===== config.mk =====
export PLATFORM = ihp-sg13g2
export DESIGN_NAME = hci_arb_policy_ctrl_flat
export DESIGN_NICKNAME = d
export VERILOG_FILES = /design/src/rtl/hci_arb_policy_ctrl_pkg.sv /design/src/rtl/hci_arb_policy_ctrl_if.sv /design/src/rtl/hci_arb_policy_ctrl_sat_counter.sv /design/src/rtl/hci_arb_policy_ctrl.sv /design/src/flat_wrapper.sv
export SDC_FILE = /design/constraint.sdc
export NUM_CORES = 1
export LEC_CHECK = 0
export CAP_MARGIN = 10
export CORE_MARGIN = 22
export CORE_UTILIZATION = 55
export DETAILED_ROUTE_END_ITERATION = 8
export DONT_BUFFER_PORTS = 1
export GPL_TIMING_DRIVEN = 0
export MAX_ROUTING_LAYER = Metal4
export PLACE_DENSITY_LB_ADDON = 0.2
export SLEW_MARGIN = 20
export SYNTH_ARGS = -nofsm -noshare
export SYNTH_HDL_FRONTEND = slang
export SYNTH_HIERARCHICAL = 1
export SYNTH_SLANG_ARGS = --single-unit

===== constraint.sdc =====
create_clock -name clk_i -period 6.02 [get_ports clk_i]
set_input_delay 1.204 -clock clk_i [delete_from_list [all_inputs] [get_ports clk_i]]
set_output_delay 1.204 -clock clk_i [all_outputs]
set_load 0.1 [all_outputs]

===== src/rtl/hci_arb_policy_ctrl_pkg.sv =====
// Shared types and constants for the HCI arbitration-policy controller.
package hci_arb_policy_ctrl_pkg;

  typedef enum logic [1:0] {
    NORMAL = 2'd0,
    BOOST  = 2'd1,
    GUARD  = 2'd2
  } hci_arbctl_state_e;

  // Value of the crossbar policy select that gives the core group (CH0) priority.
  localparam logic HCI_ARB_CH0_PRIO = 1'b0;

endpackage


===== src/rtl/hci_arb_policy_ctrl_if.sv =====
// Monitored requester handshakes of both channel groups plus the policy driven back to the crossbar.
// req/gnt: a requester is served in a cycle where req and gnt are both high; req high with gnt low is a stall.
interface hci_arb_policy_ctrl_if #(
    parameter int unsigned N_CH0 = 16,
    parameter int unsigned N_CH1 = 4
);
    logic [N_CH0-1:0] ch0_req;
    logic [N_CH0-1:0] ch0_gnt;
    logic [N_CH1-1:0] ch1_req;
    logic [N_CH1-1:0] ch1_gnt;
    logic             prio;
    logic             boost;

    modport master (
        output ch0_req, ch0_gnt, ch1_req, ch1_gnt,
        input  prio, boost
    );

    modport slave (
        input  ch0_req, ch0_gnt, ch1_req, ch1_gnt,
        output prio, boost
    );
endinterface


===== src/rtl/hci_arb_policy_ctrl_sat_counter.sv =====
// Saturating up-counter with synchronous clear; clear wins over increment.
module hci_sat_counter #(
    parameter int unsigned W = 8
) (
    input  logic         clk_i,
    input  logic         rst_ni,
    input  logic         clr_i,
    input  logic         inc_i,
    output logic [W-1:0] cnt_o
);

    always_ff @(posedge clk_i or negedge rst_ni) begin
        if (!rst_ni) begin
            cnt_o <= '0;
        end else if (clr_i) begin
            cnt_o <= '0;
        end else if (inc_i && (cnt_o != '1)) begin
            cnt_o <= cnt_o + W'(1);
        end
    end

endmodule


===== src/rtl/hci_arb_policy_ctrl.sv =====
// Dynamic CH0/CH1 priority controller: static policy, inverted for a bounded window when
// the low-priority group starves, followed by a guard interval before counting resumes.
module hci_arb_policy_ctrl
    import hci_arb_policy_ctrl_pkg::*;
#(
    parameter int unsigned N_CH0        = 16,
    parameter int unsigned N_CH1        = 4,
    parameter int unsigned CW           = 8,
    parameter int unsigned EW           = 16,
    parameter int unsigned GUARD_CYCLES = 4
) (
    input  logic                 clk_i,
    input  logic                 rst_ni,
    input  logic                 clear_i,
    input  logic                 enable_i,
    input  logic                 cfg_prio_i,
    input  logic [CW-1:0]        cfg_max_stall_i,
    input  logic [CW-1:0]        cfg_boost_len_i,
    hci_arb_policy_ctrl_if.slave bus,
    output logic [CW-1:0]        stall_cnt_o,
    output logic [EW-1:0]        boost_events_o,
    output hci_arbctl_state_e    state_o
);

    localparam logic [CW:0] GUARD_LIM = (CW+1)'(GUARD_CYCLES);

    hci_arbctl_state_e state_q;
    logic              prio_q, boost_q, prio_cfg_q;
    logic [CW-1:0]     stall_cnt, boost_cnt, guard_cnt;

    logic ch0_stall, ch0_prog, ch0_any, ch1_stall, ch1_prog, ch1_any;
    logic lp_stall, lp_prog, lp_any, starved;
    logic prio_chg, flush, boost_hit, boost_done, guard_done;
    logic [CW-1:0] boost_len_eff;
    logic [CW:0]   stall_p1, boost_p1, guard_p1;
    logic stall_clr, stall_inc, boost_clr, boost_inc, guard_clr, guard_inc, ev_clr, ev_inc;

    assign ch0_stall = |(bus.ch0_req & ~bus.ch0_gnt);
    assign ch0_prog  = |(bus.ch0_req &  bus.ch0_gnt);
    assign ch0_any   = |bus.ch0_req;
    assign ch1_stall = |(bus.ch1_req & ~bus.ch1_gnt);
    assign ch1_prog  = |(bus.ch1_req &  bus.ch1_gnt);
    assign ch1_any   = |bus.ch1_req;

    // The monitored group is whichever one currently lacks priority.
    always_comb begin
        lp_stall = ch1_stall;
        lp_prog  = ch1_prog;
        lp_any   = ch1_any;
        if (cfg_prio_i != HCI_ARB_CH0_PRIO) begin
            lp_stall = ch0_stall;
            lp_prog  = ch0_prog;
            lp_any   = ch0_any;
        end
    end

    assign starved       = lp_stall & ~lp_prog;
    assign prio_chg      = cfg_prio_i != prio_cfg_q;
    assign flush         = clear_i | ~enable_i | prio_chg;
    assign boost_len_eff = (cfg_boost_len_i == '0) ? CW'(1) : cfg_boost_len_i;
    assign stall_p1      = {1'b0, stall_cnt} + (CW+1)'(1);
    assign boost_p1      = {1'b0, boost_cnt} + (CW+1)'(1);
    assign guard_p1      = {1'b0, guard_cnt} + (CW+1)'(1);
    assign boost_hit     = (cfg_max_stall_i != '0) && starved && (stall_p1 >= {1'b0, cfg_max_stall_i});
    assign boost_done    = (boost_p1 >= {1'b0, boost_len_eff}) || !lp_any;
    assign guard_done    = guard_p1 >= GUARD_LIM;

    always_comb begin
        stall_inc = 1'b0;
        boost_inc = 1'b0;
        guard_inc = 1'b0;
        stall_clr = 1'b1;
        boost_clr = 1'b1;
        guard_clr = 1'b1;
        ev_clr    = clear_i;
        ev_inc    = 1'b0;
        if (!flush) begin
            unique case (state_q)
                NORMAL: begin
                    stall_clr = !starved || boost_hit;
                    stall_inc = starved;
                    ev_inc    = boost_hit;
                end
                BOOST: begin
                    boost_clr = boost_done;
                    boost_inc = 1'b1;
                end
                GUARD: begin
                    guard_clr = guard_done;
                    guard_inc = 1'b1;
                end
                default: ;
            endcase
        end
    end

    hci_sat_counter #(.W(CW)) u_stall_cnt (.clk_i, .rst_ni, .clr_i(stall_clr), .inc_i(stall_inc), .cnt_o(stall_cnt));
    hci_sat_counter #(.W(CW)) u_boost_cnt (.clk_i, .rst_ni, .clr_i(boost_clr), .inc_i(boost_inc), .cnt_o(boost_cnt));
    hci_sat_counter #(.W(CW)) u_guard_cnt (.clk_i, .rst_ni, .clr_i(guard_clr), .inc_i(guard_inc), .cnt_o(guard_cnt));
    hci_sat_counter #(.W(EW)) u_boost_evt (.clk_i, .rst_ni, .clr_i(ev_clr), .inc_i(ev_inc), .cnt_o(boost_events_o));

    always_ff @(posedge clk_i or negedge rst_ni) begin
        if (!rst_ni) begin
            state_q    <= NORMAL;
            prio_q     <= 1'b0;
            boost_q    <= 1'b0;
            prio_cfg_q <= 1'b0;
        end else begin
            prio_cfg_q <= cfg_prio_i;
            if (flush) begin
                state_q <= NORMAL;
                prio_q  <= cfg_prio_i;
                boost_q <= 1'b0;
            end else begin
                unique case (state_q)
                    NORMAL: begin
                        prio_q <= cfg_prio_i;
                        if (boost_hit) begin
                            state_q <= BOOST;
                            prio_q  <= ~cfg_prio_i;
                            boost_q <= 1'b1;
                        end
                    end
                    BOOST: begin
                        prio_q <= ~cfg_prio_i;
                        if (boost_done) begin
                            state_q <= GUARD;
                            prio_q  <= cfg_prio_i;
                            boost_q <= 1'b0;
                        end
                    end
                    GUARD: begin
                        prio_q <= cfg_prio_i;
                        if (guard_done) state_q <= NORMAL;
                    end
                    default: begin
                        state_q <= NORMAL;
                        prio_q  <= cfg_prio_i;
                        boost_q <= 1'b0;
                    end
                endcase
            end
        end
    end

    assign bus.prio    = prio_q;
    assign bus.boost   = boost_q;
    assign stall_cnt_o = stall_cnt;
    assign state_o     = state_q;

endmodule


===== src/flat_wrapper.sv =====
// flat-port wrapper written by rule: the top's interface ports become plain ports
module hci_arb_policy_ctrl_flat import hci_arb_policy_ctrl_pkg::*;
#(
    parameter int unsigned N_CH0        = 16,
    parameter int unsigned N_CH1        = 4,
    parameter int unsigned CW           = 8,
    parameter int unsigned EW           = 16,
    parameter int unsigned GUARD_CYCLES = 4
)
  (clk_i, rst_ni, clear_i, enable_i, cfg_prio_i, cfg_max_stall_i, cfg_boost_len_i, stall_cnt_o, boost_events_o, state_o, bus_ch0_req, bus_ch0_gnt, bus_ch1_req, bus_ch1_gnt, bus_prio, bus_boost);
  hci_arb_policy_ctrl_if #(.N_CH0(N_CH0), .N_CH1(N_CH1)) bus_i ();
  input  logic clk_i;
  input  logic rst_ni;
  input  logic clear_i;
  input  logic enable_i;
  input  logic cfg_prio_i;
  input  logic [CW-1:0] cfg_max_stall_i;
  input  logic [CW-1:0] cfg_boost_len_i;
  output logic [CW-1:0] stall_cnt_o;
  output logic [EW-1:0] boost_events_o;
  output hci_arbctl_state_e state_o;
  input wire logic [$bits(bus_i.ch0_req)-1:0] bus_ch0_req;
  input wire logic [$bits(bus_i.ch0_gnt)-1:0] bus_ch0_gnt;
  input wire logic [$bits(bus_i.ch1_req)-1:0] bus_ch1_req;
  input wire logic [$bits(bus_i.ch1_gnt)-1:0] bus_ch1_gnt;
  output wire logic [$bits(bus_i.prio)-1:0] bus_prio;
  output wire logic [$bits(bus_i.boost)-1:0] bus_boost;
  assign bus_i.ch0_req = bus_ch0_req;
  assign bus_i.ch0_gnt = bus_ch0_gnt;
  assign bus_i.ch1_req = bus_ch1_req;
  assign bus_i.ch1_gnt = bus_ch1_gnt;
  assign bus_prio = bus_i.prio;
  assign bus_boost = bus_i.boost;
  hci_arb_policy_ctrl #(.N_CH0(N_CH0), .N_CH1(N_CH1), .CW(CW), .EW(EW), .GUARD_CYCLES(GUARD_CYCLES)) u_core (.clk_i(clk_i), .rst_ni(rst_ni), .clear_i(clear_i), .enable_i(enable_i), .cfg_prio_i(cfg_prio_i), .cfg_max_stall_i(cfg_max_stall_i), .cfg_boost_len_i(cfg_boost_len_i), .bus(bus_i), .stall_cnt_o(stall_cnt_o), .boost_events_o(boost_events_o), .state_o(state_o));
endmodule

===== ihp-sg13g2_excerpts/config.mk =====
# Excerpt of ihp-sg13g2/config.mk
# A value set with ?= is a default, which the design's own settings replace.
export DONT_USE_CELLS += \
sg13g2_lgcp_1 \
sg13g2_sighold \
sg13g2_slgcp_1 \
sg13g2_dfrbp_2
export CORE_MARGIN ?= 17.5
export PLACE_DENSITY ?= 0.65
export MIN_ROUTING_LAYER    ?= Metal2
export MAX_ROUTING_LAYER    ?= Metal5

===== ihp-sg13g2_excerpts/tech.lef =====
# Excerpt of ihp-sg13g2/lef/sg13g2_tech.lef
LAYER Metal1
  TYPE ROUTING ;
  DIRECTION HORIZONTAL ;
  PITCH 0.42 ;
  WIDTH 0.16 ;
END Metal1
LAYER Metal2
  TYPE ROUTING ;
  DIRECTION VERTICAL ;
  PITCH 0.48 ;
  WIDTH 0.20 ;
END Metal2
LAYER Metal3
  TYPE ROUTING ;
  DIRECTION HORIZONTAL ;
  PITCH 0.42 ;
  WIDTH 0.20 ;
END Metal3
LAYER Metal4
  TYPE ROUTING ;
  DIRECTION VERTICAL ;
  PITCH 0.48 ;
  WIDTH 0.20 ;
END Metal4
LAYER Metal5
  TYPE ROUTING ;
  DIRECTION HORIZONTAL ;
  PITCH 0.42 ;
  WIDTH 0.20 ;
END Metal5
# Excerpt of ihp-sg13g2/lef/sg13g2_stdcell.lef
SITE CoreSite
  CLASS CORE ;
  SIZE 0.48 BY 3.78 ;
END CoreSite

===== ihp-sg13g2_excerpts/setRC.tcl =====
# Excerpt of ihp-sg13g2/setRC.tcl
# kohm/um and pF/um, for estimates until the routed wires are extracted.
set_layer_rc -layer Metal2 -resistance 2.53519E-03 -capacitance 1.69121E-04
set_layer_rc -layer Metal3 -resistance 1.54329E-03 -capacitance 1.82832E-04
set_layer_rc -layer Metal4 -resistance 6.31424E-04 -capacitance 1.66454E-04
set_layer_rc -layer Metal5 -resistance 6.84051E-04 -capacitance 8.57431E-05
set_wire_rc -signal -resistance 2.07259E-03 -capacitance 1.73072E-04
set_wire_rc -clock -resistance 2.48603E-03 -capacitance 1.44812E-04

===== ihp-sg13g2_excerpts/cells.lib =====
/* An excerpt, not the whole library; the values are those that the flow read. It holds, for a
   selection of cell families, the type with the most total area after synthesis of run 1. Some
   cells of the worst setup path after synthesis of run 1 are included. Delay tables are given for
   some arcs of that path. The other tables are samples, cut to their first index points. Other
   cells, attributes and tables are omitted. */
/* ihp-sg13g2/lib/sg13g2_stdcell_typ_1p20V_25C.lib */
library (sg13g2_stdcell_typ_1p20V_25C) {
  delay_model : table_lookup;
  capacitive_load_unit (1,pf);
  leakage_power_unit : "1pW";
  time_unit : "1ns";
  voltage_unit : "1V";
  nom_temperature : 25;
  nom_voltage : 1.2;
  operating_conditions (sg13g2_stdcell_typ_1p20V_25C) {
    process : 1;
    temperature : 25;
    voltage : 1.2;
  }
  power_lut_template (POWER_7x7ds1) {
    variable_1 : input_transition_time;
    variable_2 : total_output_net_capacitance;
  }
  lu_table_template (TIMING_DELAY_7x7ds1) {
    variable_1 : input_net_transition;
    variable_2 : total_output_net_capacitance;
  }
  power_lut_template (passive_POWER_7x1ds1) {
    variable_1 : input_transition_time;
  }
  cell (sg13g2_a21oi_1) {
    area : 9.072;
    cell_leakage_power : 114.477;
    pin (Y) {
      direction : "output";
      function : "!((A1*A2)+B1)";
      internal_power () {
        related_pin : "B1";
        rise_power (POWER_7x7ds1) {
          index_1 ("0.0186, 0.0966");
          index_2 ("0.001, 0.0234");
          values ( \
            "0.00220478, 0.00264468", \
            "0.00214634, 0.00240001" \
          );
        }
      }
    }
    pin (A1) {
      direction : "input";
      capacitance : 0.00301392;
      rise_capacitance : 0.00298592;
      fall_capacitance : 0.00304192;
    }
    pin (A2) {
      direction : "input";
      capacitance : 0.00304949;
      rise_capacitance : 0.00309582;
      fall_capacitance : 0.00300316;
    }
    pin (B1) {
      direction : "input";
      capacitance : 0.00287829;
      rise_capacitance : 0.0029488;
      fall_capacitance : 0.00280779;
    }
  }
  cell (sg13g2_dfrbpq_1) {
    area : 48.9888;
    cell_leakage_power : 510.516;
    pin (Q) {
      direction : "output";
      function : "IQ";
    }
    pin (CLK) {
      direction : "input";
      capacitance : 0.00276968;
      rise_capacitance : 0.00296935;
      fall_capacitance : 0.00253673;
      internal_power () {
        rise_power (passive_POWER_7x1ds1) {
          index_1 ("0.0186, 0.0966");
          values ( \
            "0.0110468, 0.0106605" \
          );
        }
      }
    }
    pin (D) {
      direction : "input";
      capacitance : 0.00141962;
      rise_capacitance : 0.00140953;
      fall_capacitance : 0.00142972;
    }
    pin (RESET_B) {
      direction : "input";
      capacitance : 0.00508666;
      rise_capacitance : 0.00509659;
      fall_capacitance : 0.00507838;
    }
    ff (IQ,IQN) {
      clear : "RESET_B'";
      clocked_on : "CLK";
      next_state : "D";
    }
  }
  cell (sg13g2_nand2_1) {
    area : 7.2576;
    cell_leakage_power : 81.2456;
    pin (Y) {
      direction : "output";
      function : "!(A*B)";
    }
    pin (A) {
      direction : "input";
      capacitance : 0.00288593;
      rise_capacitance : 0.00292764;
      fall_capacitance : 0.00284422;
    }
    pin (B) {
      direction : "input";
      capacitance : 0.00297812;
      rise_capacitance : 0.00309603;
      fall_capacitance : 0.0028602;
    }
  }
  cell (sg13g2_nand3_1) {
    area : 9.072;
    pin (Y) {
      direction : "output";
      function : "!(A*B*C)";
      timing () {
        related_pin : "C";
        timing_sense : negative_unate;
        timing_type : combinational;
        cell_fall (TIMING_DELAY_7x7ds1) {
          index_1 ("0.0186, 0.0966, 0.174, 0.3294, 0.6408, 1.263, 2.5074");
          index_2 ("0.001, 0.0234, 0.039, 0.0648, 0.108, 0.18, 0.3");
          values ( \
            "0.0571511, 0.192513, 0.285443, 0.439264, 0.696317, 1.12471, 1.839", \
            "0.0828929, 0.223763, 0.317191, 0.471129, 0.728545, 1.15743, 1.87152", \
            "0.099889, 0.250183, 0.344842, 0.499122, 0.756678, 1.18554, 1.8998", \
            "0.123249, 0.295429, 0.395541, 0.55316, 0.811579, 1.24064, 1.95658", \
            "0.153729, 0.37037, 0.482429, 0.65214, 0.919915, 1.35218, 2.06685", \
            "0.191117, 0.4857, 0.621321, 0.817591, 1.11162, 1.56554, 2.29138", \
            "0.248953, 0.650458, 0.832689, 1.07665, 1.42319, 1.93123, 2.70611" \
          );
        }
      }
    }
    pin (A) {
      direction : "input";
      capacitance : 0.00287977;
      rise_capacitance : 0.00291574;
      fall_capacitance : 0.0028438;
    }
    pin (B) {
      direction : "input";
      capacitance : 0.00300949;
      rise_capacitance : 0.00311491;
      fall_capacitance : 0.00290407;
    }
    pin (C) {
      direction : "input";
      capacitance : 0.00297917;
      rise_capacitance : 0.00310025;
      fall_capacitance : 0.00285809;
    }
  }
  cell (sg13g2_nor2_1) {
    area : 7.2576;
    cell_leakage_power : 82.9235;
    pin (Y) {
      direction : "output";
      function : "!(A+B)";
    }
    pin (A) {
      direction : "input";
      capacitance : 0.00304068;
      rise_capacitance : 0.00301218;
      fall_capacitance : 0.00306918;
    }
    pin (B) {
      direction : "input";
      capacitance : 0.00291906;
      rise_capacitance : 0.00299277;
      fall_capacitance : 0.00284534;
    }
  }
  cell (sg13g2_o21ai_1) {
    area : 9.072;
    cell_leakage_power : 126.64;
    pin (Y) {
      direction : "output";
      function : "!((A1+A2)*B1)";
      timing () {
        related_pin : "A1";
        timing_sense : negative_unate;
        timing_type : combinational;
        cell_rise (TIMING_DELAY_7x7ds1) {
          index_1 ("0.0186, 0.0966, 0.174, 0.3294, 0.6408, 1.263, 2.5074");
          index_2 ("0.001, 0.0234, 0.039, 0.0648, 0.108, 0.18, 0.3");
          values ( \
            "0.0668415, 0.223627, 0.330984, 0.508018, 0.804765, 1.29807, 2.12143", \
            "0.0953483, 0.256032, 0.363672, 0.540956, 0.837477, 1.33134, 2.15476", \
            "0.113884, 0.283765, 0.391799, 0.569293, 0.86581, 1.36012, 2.18272", \
            "0.14018, 0.334521, 0.447091, 0.626565, 0.923634, 1.41808, 2.24234", \
            "0.177062, 0.419033, 0.545726, 0.737104, 1.04045, 1.5361, 2.35958", \
            "0.230108, 0.545586, 0.69841, 0.92049, 1.25197, 1.76604, 2.59242", \
            "0.311662, 0.729801, 0.929623, 1.20332, 1.59581, 2.17108, 3.04503" \
          );
        }
      }
    }
    pin (A1) {
      direction : "input";
      capacitance : 0.00337155;
      rise_capacitance : 0.00346418;
      fall_capacitance : 0.00327892;
    }
    pin (A2) {
      direction : "input";
      capacitance : 0.0033406;
      rise_capacitance : 0.00352754;
      fall_capacitance : 0.00315366;
    }
    pin (B1) {
      direction : "input";
      capacitance : 0.00320963;
      rise_capacitance : 0.00329962;
      fall_capacitance : 0.00311964;
    }
  }
}

---- Word level (Yosys, flattened, before mapping) ----
Index checks and enable logic that the tools add are counted.
storage, ports and cells
  register bits after elaboration ......... 45
  bits in latches ......................... 0
  bits in writable memories ............... 0
  memory bits (read-only) ................. 0
  input port bits ......................... 61
  logic and storage cells ................. 105
  memories kept ........................... 0
operators by class
  add/sub/neg operators ................... 7
  multipliers ............................. 0
  div/mod/pow operators ................... 0
  order comparisons ....................... 3
  eq/ne operators ......................... 11
  shift operators ......................... 0
  mux-type cells .......................... 39
  bitwise logic cells ..................... 12
  reduce and logical (&&, ||, !) cells .... 25
operators by type and width
  cell                                                   number
  2-to-1 mux 8 bit                                       7
  OR reduction 16 bit                                    3
  AND 16 bit                                             2
  2-to-1 mux 16 bit                                      2
  adder 8 x 1 -> 9 bit, second input constant            3
  adder 8 x 1 -> 8 bit, second input constant            3
  inequality test 8 bit, second input constant           3
  2-to-1 mux 1 bit                                       23
  >= comparator 9 x 8 -> 1 bit                           2
  adder 16 x 1 -> 16 bit, second input constant          1
  inequality test 16 bit, second input constant          1
  NOT 16 bit                                             1
  OR reduction 4 bit                                     3
  >= comparator 9 x 3 -> 1 bit, second input constant    1
  inequality test 3 x 1 -> 1 bit, second input constant  3
  AND 4 bit                                              2
  logical NOT 8 bit                                      1
  2-to-1 mux 2 bit                                       4
  nonzero test 2 bit                                     4
  nonzero test 8 bit                                     1
  logical AND 1 bit                                      6
  case mux 2 bit (3 select lines)                        1
  AND reduction 3 bit                                    2
  NOT 4 bit                                              1
  12 further kinds                                       17

---- Logic depth before layout (Yosys ltp) ----
Gate-level depths: netlist of run 1.
  depth in word-level cells ............... 12
  depth in mapped cells ................... 12
  mapped depth without buffers ............ 12

---- Hierarchy ----
Netlist of run 1, hierarchy kept.
by module, submodules not included
  module                                    instances  cells an instance  area each (um2)  sequential area each (um2)
  hci_sat_counter (u_core.u_boost_cnt ...)  3          43                 720.3            391.9
  hci_arb_policy_ctrl                       1          180                1,950.0          244.9
  hci_sat_counter (u_core.u_boost_evt)      1          89                 1,466.0          783.8

---- Worst setup path after synthesis of run 1 ----
OpenSTA, ideal clock, no wires.
  path kind ............................... input to register
  from .................................... input port cfg_max_stall_i[0]
  to ...................................... register u_core.u_boost_evt.cnt_o[13]
  setup time .............................. 122 ps
  arrival ................................. 2,923 ps
  data required time ...................... 5,898 ps
  slack ................................... 2,975 ps
  cell stages on the path ................. 12
  path through ............................ nand2b_1 > o21ai_1 > a21oi_1 > a221oi_1 > o21ai_1 > a21oi_1 > nand3_1 > inv_1 > nand3_1 > nor4_2 > and3_1 > mux2_1
between the ends
  cells in the longest elaborated chain, start to end .. 7
  elaborated cells on any way between the ends .. 8
RTL lines
  what                                                                                  RTL line                               RTL
  start: declaration                                                                    flat_wrapper.sv:17                     input logic [CW-1:0] cfg_max_stall_i;
  parallel branches: the longest is 2 deep, another holds >= comparator 9 x 8 -> 1 bit  --
  logical AND 1 bit (*)                                                                 hci_arb_policy_ctrl.sv:64              assign boost_hit = (cfg_max_stall_i != '0) && starved && (stall_p1 >= {1'b0, cfg_max_stall_i});
  2-to-1 mux 1 bit (*)                                                                  hci_arb_policy_ctrl.sv:78              unique case (state_q)
  2-to-1 mux 1 bit (*)                                                                  hci_arb_policy_ctrl.sv:77              if (!flush) begin
  via u_core.ev_inc                                                                     hci_arb_policy_ctrl.sv:36              logic stall_clr, stall_inc, boost_clr, boost_inc, guard_clr, guard_inc, ev_clr, ev_inc;
  logical AND 1 bit (*)                                                                 hci_arb_policy_ctrl_sat_counter.sv:17  end else if (inc_i && (cnt_o != '1)) begin
  nonzero test 2 bit (no line) (*)                                                      --
  end signal: assignment                                                                hci_arb_policy_ctrl_sat_counter.sv:18  cnt_o <= cnt_o + W'(1);
  end: declaration                                                                      hci_arb_policy_ctrl_sat_counter.sv:9   output logic [W-1:0] cnt_o
Mark *: on every way through the listed nets, which the timed path passes.
A chain may end at the register's enable or synchronous reset.

---- Worst setup path after layout of run 1 ----
Same ends and word-level chain as after synthesis.

---- Use of the excerpt's cells after synthesis of run 1 ----
instances and area
  library cell                   number  area (um2)
  dfrbpq_1                       45      2,204.5
  a21oi_1                        37      335.7
  nor2_1                         42      304.8
  o21ai_1                        21      190.5
  nand2_1                        24      174.2
  nand3_1                        15      136.1
  types not in the excerpt (24)  214     2,231.2
  total                          398     5,576.9

---- Slew, load and delay along the worst setup path after synthesis of run 1 ----
OpenSTA, ideal clock, no wires.
launch
  path kind ............................... input to register
  arrival at the input port ............... 1.2040 ns
arc by arc
  library cell  pins    transitions  input transition (ns)  load (pF)  arc delay (ns)  output arrival (ns)
  nand2b_1      A_N->Y  fall->fall   0.0000                 0.0092     0.0900          1.2940
  o21ai_1       A1->Y   fall->rise   0.1238                 0.0062     0.1397          1.4337
  a21oi_1       A2->Y   rise->fall   0.1048                 0.0030     0.0836          1.5174
  a221oi_1      A2->Y   fall->rise   0.1144                 0.0035     0.1764          1.6938
  o21ai_1       A2->Y   rise->fall   0.1160                 0.0030     0.0756          1.7694
  a21oi_1       A2->Y   fall->rise   0.0454                 0.0109     0.1235          1.8929
  nand3_1       C->Y    rise->fall   0.1178                 0.0088     0.1375          2.0303
  inv_1         A->Y    fall->rise   0.1090                 0.0154     0.1000          2.1304
  nand3_1       C->Y    rise->fall   0.0838                 0.0170     0.1786          2.3089
  nor4_2        A->Y    fall->rise   0.2333                 0.0180     0.2667          2.5757
  and3_1        C->X    rise->rise   0.2266                 0.0081     0.1884          2.7641
  mux2_1        S->X    rise->fall   0.0637                 0.0014     0.1592          2.9233
end of the path
  arrival ................................. 2.9233 ns
  data required time ...................... 5.8978 ns
  slack ................................... 2.9745 ns

==> metrics.txt, run 1 <==
status=complete, no violations; initial antenna violation count=0; hold path cells=2; Max-Cap Viols=0; Max H-tree Level=3; RSZ-0062 raised after global routing=no; well-tap cell count=0; CP max FO=6; DR WL/cell=roughly 27 um; Vias=around 3,000; Worst R2R Path Depth=13; root buf cell=buf_4; number of distinct library cells after synthesis=30; Die W=between 100 and 150 um; non-filler cells, final=about 430; top post-synthesis cells by count=45 x dfrbpq_1, 42 x nor2_1, 37 x a21oi_1; DP Wirelength=between 9 and 10 mm; Placed Cells=between 400 and 500; prevailing post-synth register cell=dfrbpq_1; crit path capture type=flop; Seq pwr share=0.745; Synthesized Nets=between 400 and 500; VDD IR max=1.25 mV; worst path arrival time=3320 ps; synthesized instance count=398; max-fanout violation count=0; max-slew violations=0; clk_skew=5.73 ps; dpl cell area=0.00571 mm2; Worst path max stage delay=between 300 and 400 ps; setup violators final=0; Psw=0.0744 mW; Yosys top cell by area=dfrbpq_1; Bufs on Longest Clock Path=2; Switching Share=0.137; number of remaining DRC errors=0; # Post-CTS Setup Buffers=0; hold buffer count at CTS=0; post-synthesis cell area=0.00558 mm2; clock sink count=between 40 and 50; port buffer count=0; remaining global-route overflow=0; IO Pins=89; cts repair resizes=0; highest-delay cell along the critical path=nor4_2; r2r startpoint=u_core/u_stall_cnt/cnt_o[2]; Hold Vio Cnt, Final=0; clock slew at reported path FFs=50 ps; Crit Reg-Reg Endpoint=u_core/u_boost_evt/cnt_o[13]; relative slew slack=0.764; worst setup margin=2820 ps; most common cell in the netlist=dfrbpq_1; core area=roughly 0.01 mm2; Design Area, Final=approximately 0.0059 mm2; total internal power=0.469 mW; Area growth, synth to finish=4.98%; ANT nets after route=0; Final Critical Period=around 3200 ps; Post-Syn Area per Cell=around 14 um2; Worst Hold Launch=u_core/u_boost_cnt/cnt_o[2]; Yosys reg bits=45; number of synthesis warnings=8; reg2reg setup slack=2880 ps; share of cells above drive strength 1=0.0467; Ant. Diodes=0; # rows=26; Storage cell area=around 0.0022 mm2; DRT Wirelength=11.5 mm; PD cells=92.9 mW/mm2; clock group share of total power=0.223; delay-heaviest family, CP=simple AND/OR/NAND/NOR gates; RePlAce Congestion=0.656; Max Clock Freq=about 0.31 GHz; DRT iter0 DRCs=roughly 180; crit path cell chain=nand2b_1 -> o21ai_1 -> a21oi_1 -> a221oi_1 -> o21ai_1 -> a21oi_1 -> nand3_1 -> inv_1 -> nand3_1 -> nor4_2 -> and3_1 -> mux2_1; Setup crit start kind=primary input; first-pass GRT wire length=18.2 mm; CTS buffer count=9; Final nets=roughly 500; Initial Util=0.566; Fillers=541; chip height=roughly 140 um; post-synth top area share=0.395; Slew @ Worst Pin=approximately 600 ps; TritonRoute pass-1 iters=4; crit path kind=primary input to flop; Combinational Power Share=0.032; largest net degree at the start of global routing=46; hold crit path type=flop to flop; Via density=6.94; top cells by area, synth=dfrbpq_1 40%, a21oi_1 6.0%, nor2_1 5.5%; CP required=approximately 6000 ps; final cycle utilization of the critical path=0.532; Total GRT Usage=0.104; Hold EP=u_core/u_boost_cnt/cnt_o[0]; clock insertion delay at the later pin of the skew report=230 ps; Place WS=about 2600 ps; Setup TNS=0 ps; Leak=268 nW; Crit path buffers/inverters=1; vias in the first global route=2,789; die area=0.0209 mm2; CTS tree=done; sequential share of the synthesized area=0.395; multi-input logic area=0.00322 mm2
cells by family after synthesis:
group	share of synthesized area
AO/OA/AOI/OAI	0.155
XOR/XNOR	0.0260
buffers and inverters	0.0277
flip-flops	0.395
multiplexers	0.0293
AND/OR/NAND/NOR	0.367
tightest hold or removal path, cell delays in order (launching register included):
cell	delay (ps)
dfrbpq_1	180
nand3_1	40
a21oi_1	50
worst max-delay path by stage:
stage / startpoint / slack, ps / depth (start not counted) / endpoint
6_report: cfg_max_stall_i[0] / 2820 / 12 / u_core/u_boost_evt/cnt_o[13]
5_1_grt: bus_ch0_gnt[15] / 2630 / 12 / u_core/u_boost_evt/cnt_o[13]
4_1_cts: bus_ch0_gnt[15] / 2840 / 12 / u_core/u_boost_evt/cnt_o[13]
3_5_place_dp: bus_ch0_gnt[15] / 2580 / 12 / u_core/u_boost_evt/cnt_o[13]
3_3_place_gp: cfg_max_stall_i[0] / 2630 / 12 / u_core/u_boost_evt/cnt_o[13]
2_1_floorplan: cfg_max_stall_i[0] / 2970 / 12 / u_core/u_boost_evt/cnt_o[13]
routing by layer:
| layer | GRT usage | wire, um | up-vias |
|---|---|---|---|
| Metal5 | - | 0 | - |
| Metal4 | 0.00109 | 380 | 0 |
| Metal3 | 0.108 | 4570 | 83 |
| Metal2 | 0.202 | 6570 | 1350 |
| Metal1 | - | - | 1538 |
cell type report:
class / count / share of cell area
clock inverter: 3 / 0.00279
sequential: 45 / 0.377
multi-input combinational: 325 / 0.550
clock buffer: 9 / 0.0223
timing repair buffer: 18 / 0.0223
inverter: 27 / 0.0251
buffer: 1 / 0.00124
layout by cell type (no fill, tap or decap), types with 3 or more instances in the layout:
master	count
nor2b_1	29
and2_1	9
buf_4	9
nand4_1	14
dfrbpq_1	45
and4_1	9
nor4_1	16
a21oi_1	37
nand2b_1	8
nand2_2	3
a22oi_1	14
nor3_1	31
nand2_1	24
and3_1	4
mux2_1	9
a221oi_1	7
nor2_1	42
or2_1	8
a21oi_2	4
buf_1	19
o21ai_1	21
xnor2_1	8
or3_1	3
nand3_1	15
inv_1	30
power groups by stage:
stage	Sequential, mW	Combinational [mW]	Clock, mW
final	0.405	0.0176	0.121
after global routing	0.404	0.0197	0.137
after CTS	0.405	0.0174	0.125
after detailed placement	0.410	0.0174	0
after global placement	0.410	0.0170	0
after floorplan	0.411	0.0147	0
state kept, by name, summed over array words and instances (netlist names):
signal / flops
u_core/bus.boost: 1
u_core/bus.prio: 1
u_core/u_boost_evt/cnt_o: 16
u_core/u_boost_cnt/cnt_o: 8
u_core/state_o: 2
u_core/u_stall_cnt/cnt_o: 8
u_core/prio_cfg_q: 1
u_core/u_guard_cnt/cnt_o: 8
stage by stage:
stage | util | total power, mW | hold WS, ps
floorplan | - | 0.425 | 291
detailed placement | 0.579 | 0.428 | 301
global route | 0.594 | 0.561 | 317
global placement | 0.566 | 0.427 | 322
finish | 0.594 | 0.544 | 309
CTS | 0.594 | 0.548 | 314
Note: power is estimated with default switching activity, not from simulation.
==> inputs of run 2 (changes only) <==
--- a/config.mk
+++ b/config.mk
@@ -5,6 +5,7 @@
 export SDC_FILE = /design/constraint.sdc
 export NUM_CORES = 1
 export LEC_CHECK = 0
+export ABC_AREA = 1
 export CAP_MARGIN = 10
 export CORE_MARGIN = 22
 export CORE_UTILIZATION = 55
==> constraint.sdc (replaced) <==
create_clock -name clk_i -period 3.3 [get_ports clk_i]
set_input_delay 0.66 -clock clk_i [delete_from_list [all_inputs] [get_ports clk_i]]
set_output_delay 0.66 -clock clk_i [all_outputs]
set_load 0.1 [all_outputs]
==> run 2 against run 1 <==
  * Final area increased by 7.8%
  * Setup slack got worse by 2100 ps
  * Clock skew increased by 3.7 ps
  * Combinational power increased by 120%
  * Die area increased by 6.5%
  * Cell count increased by 25%
  * Clock power increased by 84%
==> metrics.txt, run 2 <==
Die W=149 um (+3.2%); Setup crit start kind=flop; Crit path buffers/inverters=4 (+3); # rows=27 (+3.8%); first-pass GRT wire length=19.5 mm (+6.9%); sequential share of the synthesized area=0.361 (-0.0342); DRT Wirelength=12.4 mm (+7.5%); CTS tree=done; prevailing post-synth register cell=dfrbpq_1; Placed Cells=523 (+26%); status=complete, no violations; Vias=3,395 (+14%); relative slew slack=0.764 (about the same); setup violators final=0 (unchanged); largest net degree at the start of global routing=46 (unchanged); DRT iter0 DRCs=204 (+12%); Initial Util=0.569 (+0.00339); most common cell in the netlist=nand2_1; Yosys reg bits=45 (unchanged); vias in the first global route=3,088 (+11%); final cycle utilization of the critical path=0.791; hold buffer count at CTS=0 (unchanged); crit path kind=flop to flop; Synthesized Nets=576 (+25%); Final nets=595 (+22%); Final Critical Period=2610 ps; Yosys top cell by area=dfrbpq_1; Seq pwr share=0.739 (-0.006); Combinational Power Share=0.039 (+0.007); Total GRT Usage=0.105 (+0.00103); max-fanout violation count=0 (unchanged); core area=0.0107 mm2 (+8.8%); DR WL/cell=23.1 um (-14%); Worst path max stage delay=550 ps (+220 ps); top post-synthesis cells by count=124 x nand2_1, 76 x inv_1, 63 x nand3_1; RePlAce Congestion=0.644 (-1.7%); most common cell after layout, fill and taps aside=nand2_1; remaining global-route overflow=0 (unchanged); Bufs on Longest Clock Path=2 (unchanged); Max H-tree Level=3 (unchanged); VDD IR max=5.56 mV (+340%); Switching Share=0.145 (+0.00808); Via density=6.35 (-8.6%); clk_skew=9.45 ps (+3.72 ps); PD cells=158 mW/mm2 (+71%); Stages on worst setup path=16 (+4); highest-delay cell along the critical path=dfrbpq_1; # Post-CTS Setup Buffers=0 (unchanged); post-synthesis cell area=0.00611 mm2 (+9.5%); Slew @ Worst Pin=592 ps (+0.707 ps); Fillers=625 (+16%); dpl cell area=0.00616 mm2 (+8.0%); CP required=3410 ps (-2730 ps); CTS buffer count=9 (unchanged); number of distinct library cells after synthesis=27 (-10%); number of synthesis warnings=8 (unchanged); port buffer count=0 (unchanged); die area=0.0223 mm2 (+6.5%); Hold Vio Cnt, Final=0 (unchanged); Setup TNS=0 ps (unchanged); commonest non-fill, non-tap cells in the layout=124 x nand2_1, 79 x inv_1, 63 x nand3_1; Fin Hold WS=331 ps (+21.7 ps); Max-Cap Viols=0 (unchanged); delay-heaviest family, CP=simple AND/OR/NAND/NOR gates; Max Clock Freq=0.383 GHz; top cells by area, synth=dfrbpq_1 36%, nand2_1 15%, nand3_1 9.4%; Post-Syn Area per Cell=11.9 um2 (-15%); Leak=289 nW (+7.8%); worst path arrival time=2720 ps (-600 ps); well-tap cell count=0 (unchanged); Largest register FFs=16 (unchanged); initial antenna violation count=0 (unchanged); root buf cell=buf_4; clock insertion delay at the later pin of the skew report=220 ps (about the same); Area growth, synth to finish=3.36%; TritonRoute pass-1 iters=4 (unchanged); clock group share of total power=0.223 (about the same); ANT nets after route=0 (unchanged); CP max FO=9 (+3); CP most frequent cell=nand2_1; cts repair resizes=0 (unchanged); Design Area, Final=0.00631 mm2 (+7.8%); number of remaining DRC errors=0 (unchanged); crit path capture type=flop; total internal power=0.855 mW (+82%); clock slew at reported path FFs=50 ps (about the same); hold path cells=2 (unchanged); IO Pins=89 (unchanged); crit path cell chain=nand3_1 -> inv_1 -> nand4_1 -> xnor2_1 -> nor2_1 -> nor2b_1 -> nand2_1 -> nand2_1 -> nand3_1 -> inv_1 -> nand2_2 -> nand2_2 -> buf_4 -> buf_1 -> nand2_1 -> nand2_1; hold crit path type=flop to flop; chip height=149 um (+3.2%); max-slew violations=0 (unchanged); synthesized instance count=515 (+29%); non-filler cells, final=535 (+25%); Psw=0.145 mW (+95%); share of cells above drive strength 1=0.0729 (+0.0262); post-synth top area share=0.361 (-0.0342); Ant. Diodes=0 (unchanged); DP Wirelength=10.1 mm (+9.7%); clock sink count=45 (unchanged); Worst R2R Path Depth=16 (+3); Reg with most FFs=u_core/u_boost_evt/cnt_o; RSZ-0062 raised after global routing=no
==> run 2: cell count changes in the layout (fill, tap and decap cells not counted), sizes merged, moves of 10 or more <==
cell and delta:
a21oi -19, nand3 +48, nand2 +110, nor2b -22
nor4 -12, o21ai -12, inv +49, nand2b +10
==> run 2: area by class of cell <==
class,instances,area (um2),area share
sequential,45,2200,0.349
clock inverter,3,16.3,0.00259
timing repair buffer,8,58.1,0.00920
clock buffer,9,131,0.0207
multi-input combinational,386,3410,0.541
buffer,8,72.6,0.0115
inverter,76,414,0.0656
==> run 2: path summary, 6_finish.rpt <==
| path | startpoint | endpoint | slack [ps] |
|---|---|---|---|
| min in group asynchronous | rst_ni | u_core/u_guard_cnt/cnt_o[1] | 540 |
| hold / removal | u_core/u_guard_cnt/cnt_o[6] | u_core/u_guard_cnt/cnt_o[6] | 330 |
| max in group asynchronous | rst_ni | u_core/u_boost_cnt/cnt_o[2] | 2720 |
| setup / recovery | u_core/u_stall_cnt/cnt_o[0] | u_core/u_boost_evt/cnt_o[2] | 690 |
| hold reg to reg | u_core/u_guard_cnt/cnt_o[6] | u_core/u_guard_cnt/cnt_o[6] | 330 |
| setup reg to reg | u_core/u_stall_cnt/cnt_o[0] | u_core/u_boost_evt/cnt_o[2] | 690 |
==> run 2: worst register-to-register path, stage by stage (launching register included) <==
cell and delay [ps]:
dfrbpq_1 550, nand3_1 270, inv_1 110, nand4_1 180
xnor2_1 170, nor2_1 70, nor2b_1 60, nand2_1 60
nand2_1 50, nand3_1 180, inv_1 130, nand2_2 150
nand2_2 90, buf_4 110, buf_1 170, nand2_1 90
nand2_1 40
==> run 2: cells by family (layout without fill, tap and decap cells) <==
logic type / Yosys count / in the layout / synth area share
buffers and inverters: 84 / 104 / 0.0796
AO/OA/AOI/OAI: 42 / 42 / 0.0692
flip-flops: 45 / 45 / 0.361
AND/OR/NAND/NOR: 338 / 338 / 0.476
XOR/XNOR: 6 / 6 / 0.0143
==> run 2: power by group through the flow <==
stage                     Clock (mW)  Sequential (mW)  Combinational, mW
after global placement             0            0.748             0.0359
final                          0.223            0.739             0.0385
after detailed placement           0            0.748             0.0378
after global routing           0.245            0.737             0.0431
after floorplan                    0            0.749             0.0300
after CTS                      0.229            0.738             0.0379
==> run 2: layer usage <==
layer   GRT usage  vias to the layer above  share of wire  wire, um
Metal4   0.000422                        0          0.025       305
Metal1          -                     1769              -         -
Metal3      0.106                       75           0.40      4910
Metal5          -                        -              0         0
Metal2      0.208                     1551           0.58      7160
==> run 2: through the flow <==
stage / setup WS [ps] / total power, mW / util
finish: 691 / 1.00 / 0.588
global route: 354 / 1.03 / 0.588
global placement: 942 / 0.784 / 0.569
floorplan: 1290 / 0.779 / -
detailed placement: 727 / 0.786 / 0.574
CTS: 700 / 1.00 / 0.588
==> inputs of run 3 (changes only) <==
==> constraint.sdc (replaced) <==
create_clock -name clk_i -period 2.7 [get_ports clk_i]
set_input_delay 0.54 -clock clk_i [delete_from_list [all_inputs] [get_ports clk_i]]
set_output_delay 0.54 -clock clk_i [all_outputs]
set_load 0.1 [all_outputs]
==> run 3 against run 2 <==
  * Final area up 0.20%
  * Combinational power up 22%
  * Fmax up 9.1%
  * Register-to-register slack worse by 380 ps
  * Global-route usage unchanged
  * Routed wire length down 0.18%
  * Sequential cell count unchanged
  * Largest power group unchanged
  * Highest routed layer unchanged
==> metrics.txt, run 3 (synthesized netlist as in run 2, its figures left out) <==
Area growth, synth to finish=3.57%; Setup TNS=0 ps (unchanged); fin util=0.589 (+0.00118); clock slew at reported path FFs=50 ps (about the same); initial antenna violation count=0 (unchanged); VDD IR max=6.79 mV (+22%); Reg with most FFs=u_core/u_boost_evt/cnt_o; setup violators final=0 (unchanged); chip height=149 um (unchanged); share of cells above drive strength 1=0.0860 (+0.0131); Leak=289 nW (about the same); clock sink count=45 (unchanged); Total GRT Usage=0.105 (unchanged); Worst path max stage delay=370 ps (-180 ps); crit path cell chain=nand2_2 -> nor3_2 -> nand4_1 -> nor3_2 -> nand4_1 -> nor3_2 -> nand3_1 -> nand2_2 -> nand2_2 -> buf_4 -> buf_1 -> nand2_1 -> nand2_1; Via density=6.39 (+0.77%); CTS buffer count=9 (unchanged); relative slew slack=0.763 (-0.000797); highest-delay cell along the critical path=dfrbpq_2; Hold Vio Cnt, Final=0 (unchanged); Initial Util=0.569 (unchanged); largest net degree at the start of global routing=46 (unchanged); delay-heaviest family, CP=simple AND/OR/NAND/NOR gates; clk_skew=9.43 ps (-0.0111 ps); Largest register FFs=16 (unchanged); final cycle utilization of the critical path=0.885 (+0.0947); CTS tree=done; RSZ-0062 raised after global routing=no; core area=0.0107 mm2 (unchanged); crit path kind=flop to flop; hold path cells=2 (unchanged); # Post-CTS Setup Buffers=0 (unchanged); worst path arrival time=2500 ps (-220 ps); Crit path buffers/inverters=2 (-2); reg2reg setup slack=310 ps (-380 ps); Bufs on Longest Clock Path=2 (unchanged); max-slew violations=0 (unchanged); Slew @ Worst Pin=594 ps (+2.00 ps); most common cell after layout, fill and taps aside=nand2_1; DR WL/cell=23.1 um (-0.18%); Max-Cap Viols=0 (unchanged); die area=0.0223 mm2 (unchanged); RePlAce Congestion=0.644 (unchanged); max-fanout violation count=0 (unchanged); DRT iter0 DRCs=200 (-2.0%); CP required=2810 ps (-600 ps); # rows=27 (unchanged); Die W=149 um (unchanged); Vias=3,421 (+0.77%); Stages on worst setup path=13 (-3); ANT nets after route=0 (unchanged); Setup crit start kind=flop; Ant. Diodes=0 (unchanged); remaining global-route overflow=0 (unchanged); hold crit path type=flop to flop; port buffer count=0 (unchanged); IO Pins=89 (unchanged); status=complete, no violations; Final Critical Period=2390 ps (-219 ps); PD cells=193 mW/mm2 (+22%); number of remaining DRC errors=0 (unchanged); vias in the first global route=3,088 (unchanged); well-tap cell count=0 (unchanged); root buf cell=buf_4; Worst R2R Path Depth=13 (-3); crit path capture type=flop; TritonRoute pass-1 iters=4 (unchanged); Max H-tree Level=3 (unchanged); DP Wirelength=10.1 mm (unchanged); Final nets=595 (unchanged); first-pass GRT wire length=19.5 mm (unchanged); clock insertion delay at the later pin of the skew report=220 ps (about the same); CP max FO=8 (-1); Max Clock Freq=0.418 GHz (+9.1%); DRT Wirelength=12.4 mm (-0.18%); commonest non-fill, non-tap cells in the layout=124 x nand2_1, 79 x inv_1, 63 x nand3_1
==> run 3: repair_timing <==
action / 4_1_cts / 5_1_grt
resized for setup: 0 / 7
endpoints found under the hold margin: 0 / 0
setup endpoints to repair: 0 / 9
hold buffers: 0 / 0
==> run 3: final cells by class <==
| type | count | area [um2] |
|---|---|---|
| Buffer | 8 | 72.6 |
| Clock buffer | 9 | 131 |
| Clock inverter | 3 | 16.3 |
| Fill cell | 623 | 4410 |
| Inverter | 76 | 414 |
| Multi-Input combinational cell | 386 | 3410 |
| Sequential cell | 45 | 2220 |
| Timing Repair Buffer | 8 | 58.1 |
==> run 3: power by group <==
group | switching [mW] | internal [mW] | total [mW]
Combinational | 0.0271 | 0.0196 | 0.0468
Sequential | 0.00377 | 0.900 | 0.903
Clock | 0.146 | 0.126 | 0.272
==> run 3: through the flow <==
stage | instance area (um2) | hold WS, ps | worst slack [ps] | cells | power [mW]
finish | 6320 | 329 | 310 | 535 | 1.22
global route | 6320 | 329 | 26.8 | 535 | 1.25
CTS | 6310 | 329 | 99.9 | 535 | 1.23
detailed placement | 6160 | 317 | 127 | 523 | 0.961
global placement | 6110 | 317 | 342 | 515 | 0.959
floorplan | 6110 | 293 | 709 | 515 | 0.952
==> run 3: final timing paths <==
check | startpoint | endpoint
setup reg to reg | u_core/u_boost_evt/cnt_o[0] | u_core/u_boost_evt/cnt_o[2]
max in group asynchronous | rst_ni | u_core/u_boost_cnt/cnt_o[2]
min in group asynchronous | rst_ni | u_core/u_guard_cnt/cnt_o[1]
hold reg to reg | u_core/u_guard_cnt/cnt_o[6] | u_core/u_guard_cnt/cnt_o[6]
setup / recovery | u_core/u_boost_evt/cnt_o[0] | u_core/u_boost_evt/cnt_o[2]
hold / removal | u_core/u_guard_cnt/cnt_o[6] | u_core/u_guard_cnt/cnt_o[6]
==> run 3: worst register-to-register path: stages, from the launching register on <==
cell	delay, ps
dfrbpq_2	370
nand2_2	130
nor3_2	140
nand4_1	220
nor3_2	190
nand4_1	280
nor3_2	190
nand3_1	150
nand2_2	130
nand2_2	110
buf_4	110
buf_1	150
nand2_1	70
nand2_1	50
==> run 3: routing by layer <==
layer | up-vias | wire (um) | global-route usage
Metal4 | 0 | 475 | 0.000422
Metal5 | - | 0 | -
Metal2 | 1557 | 6980 | 0.208
Metal1 | 1766 | - | -
Metal3 | 98 | 4900 | 0.106
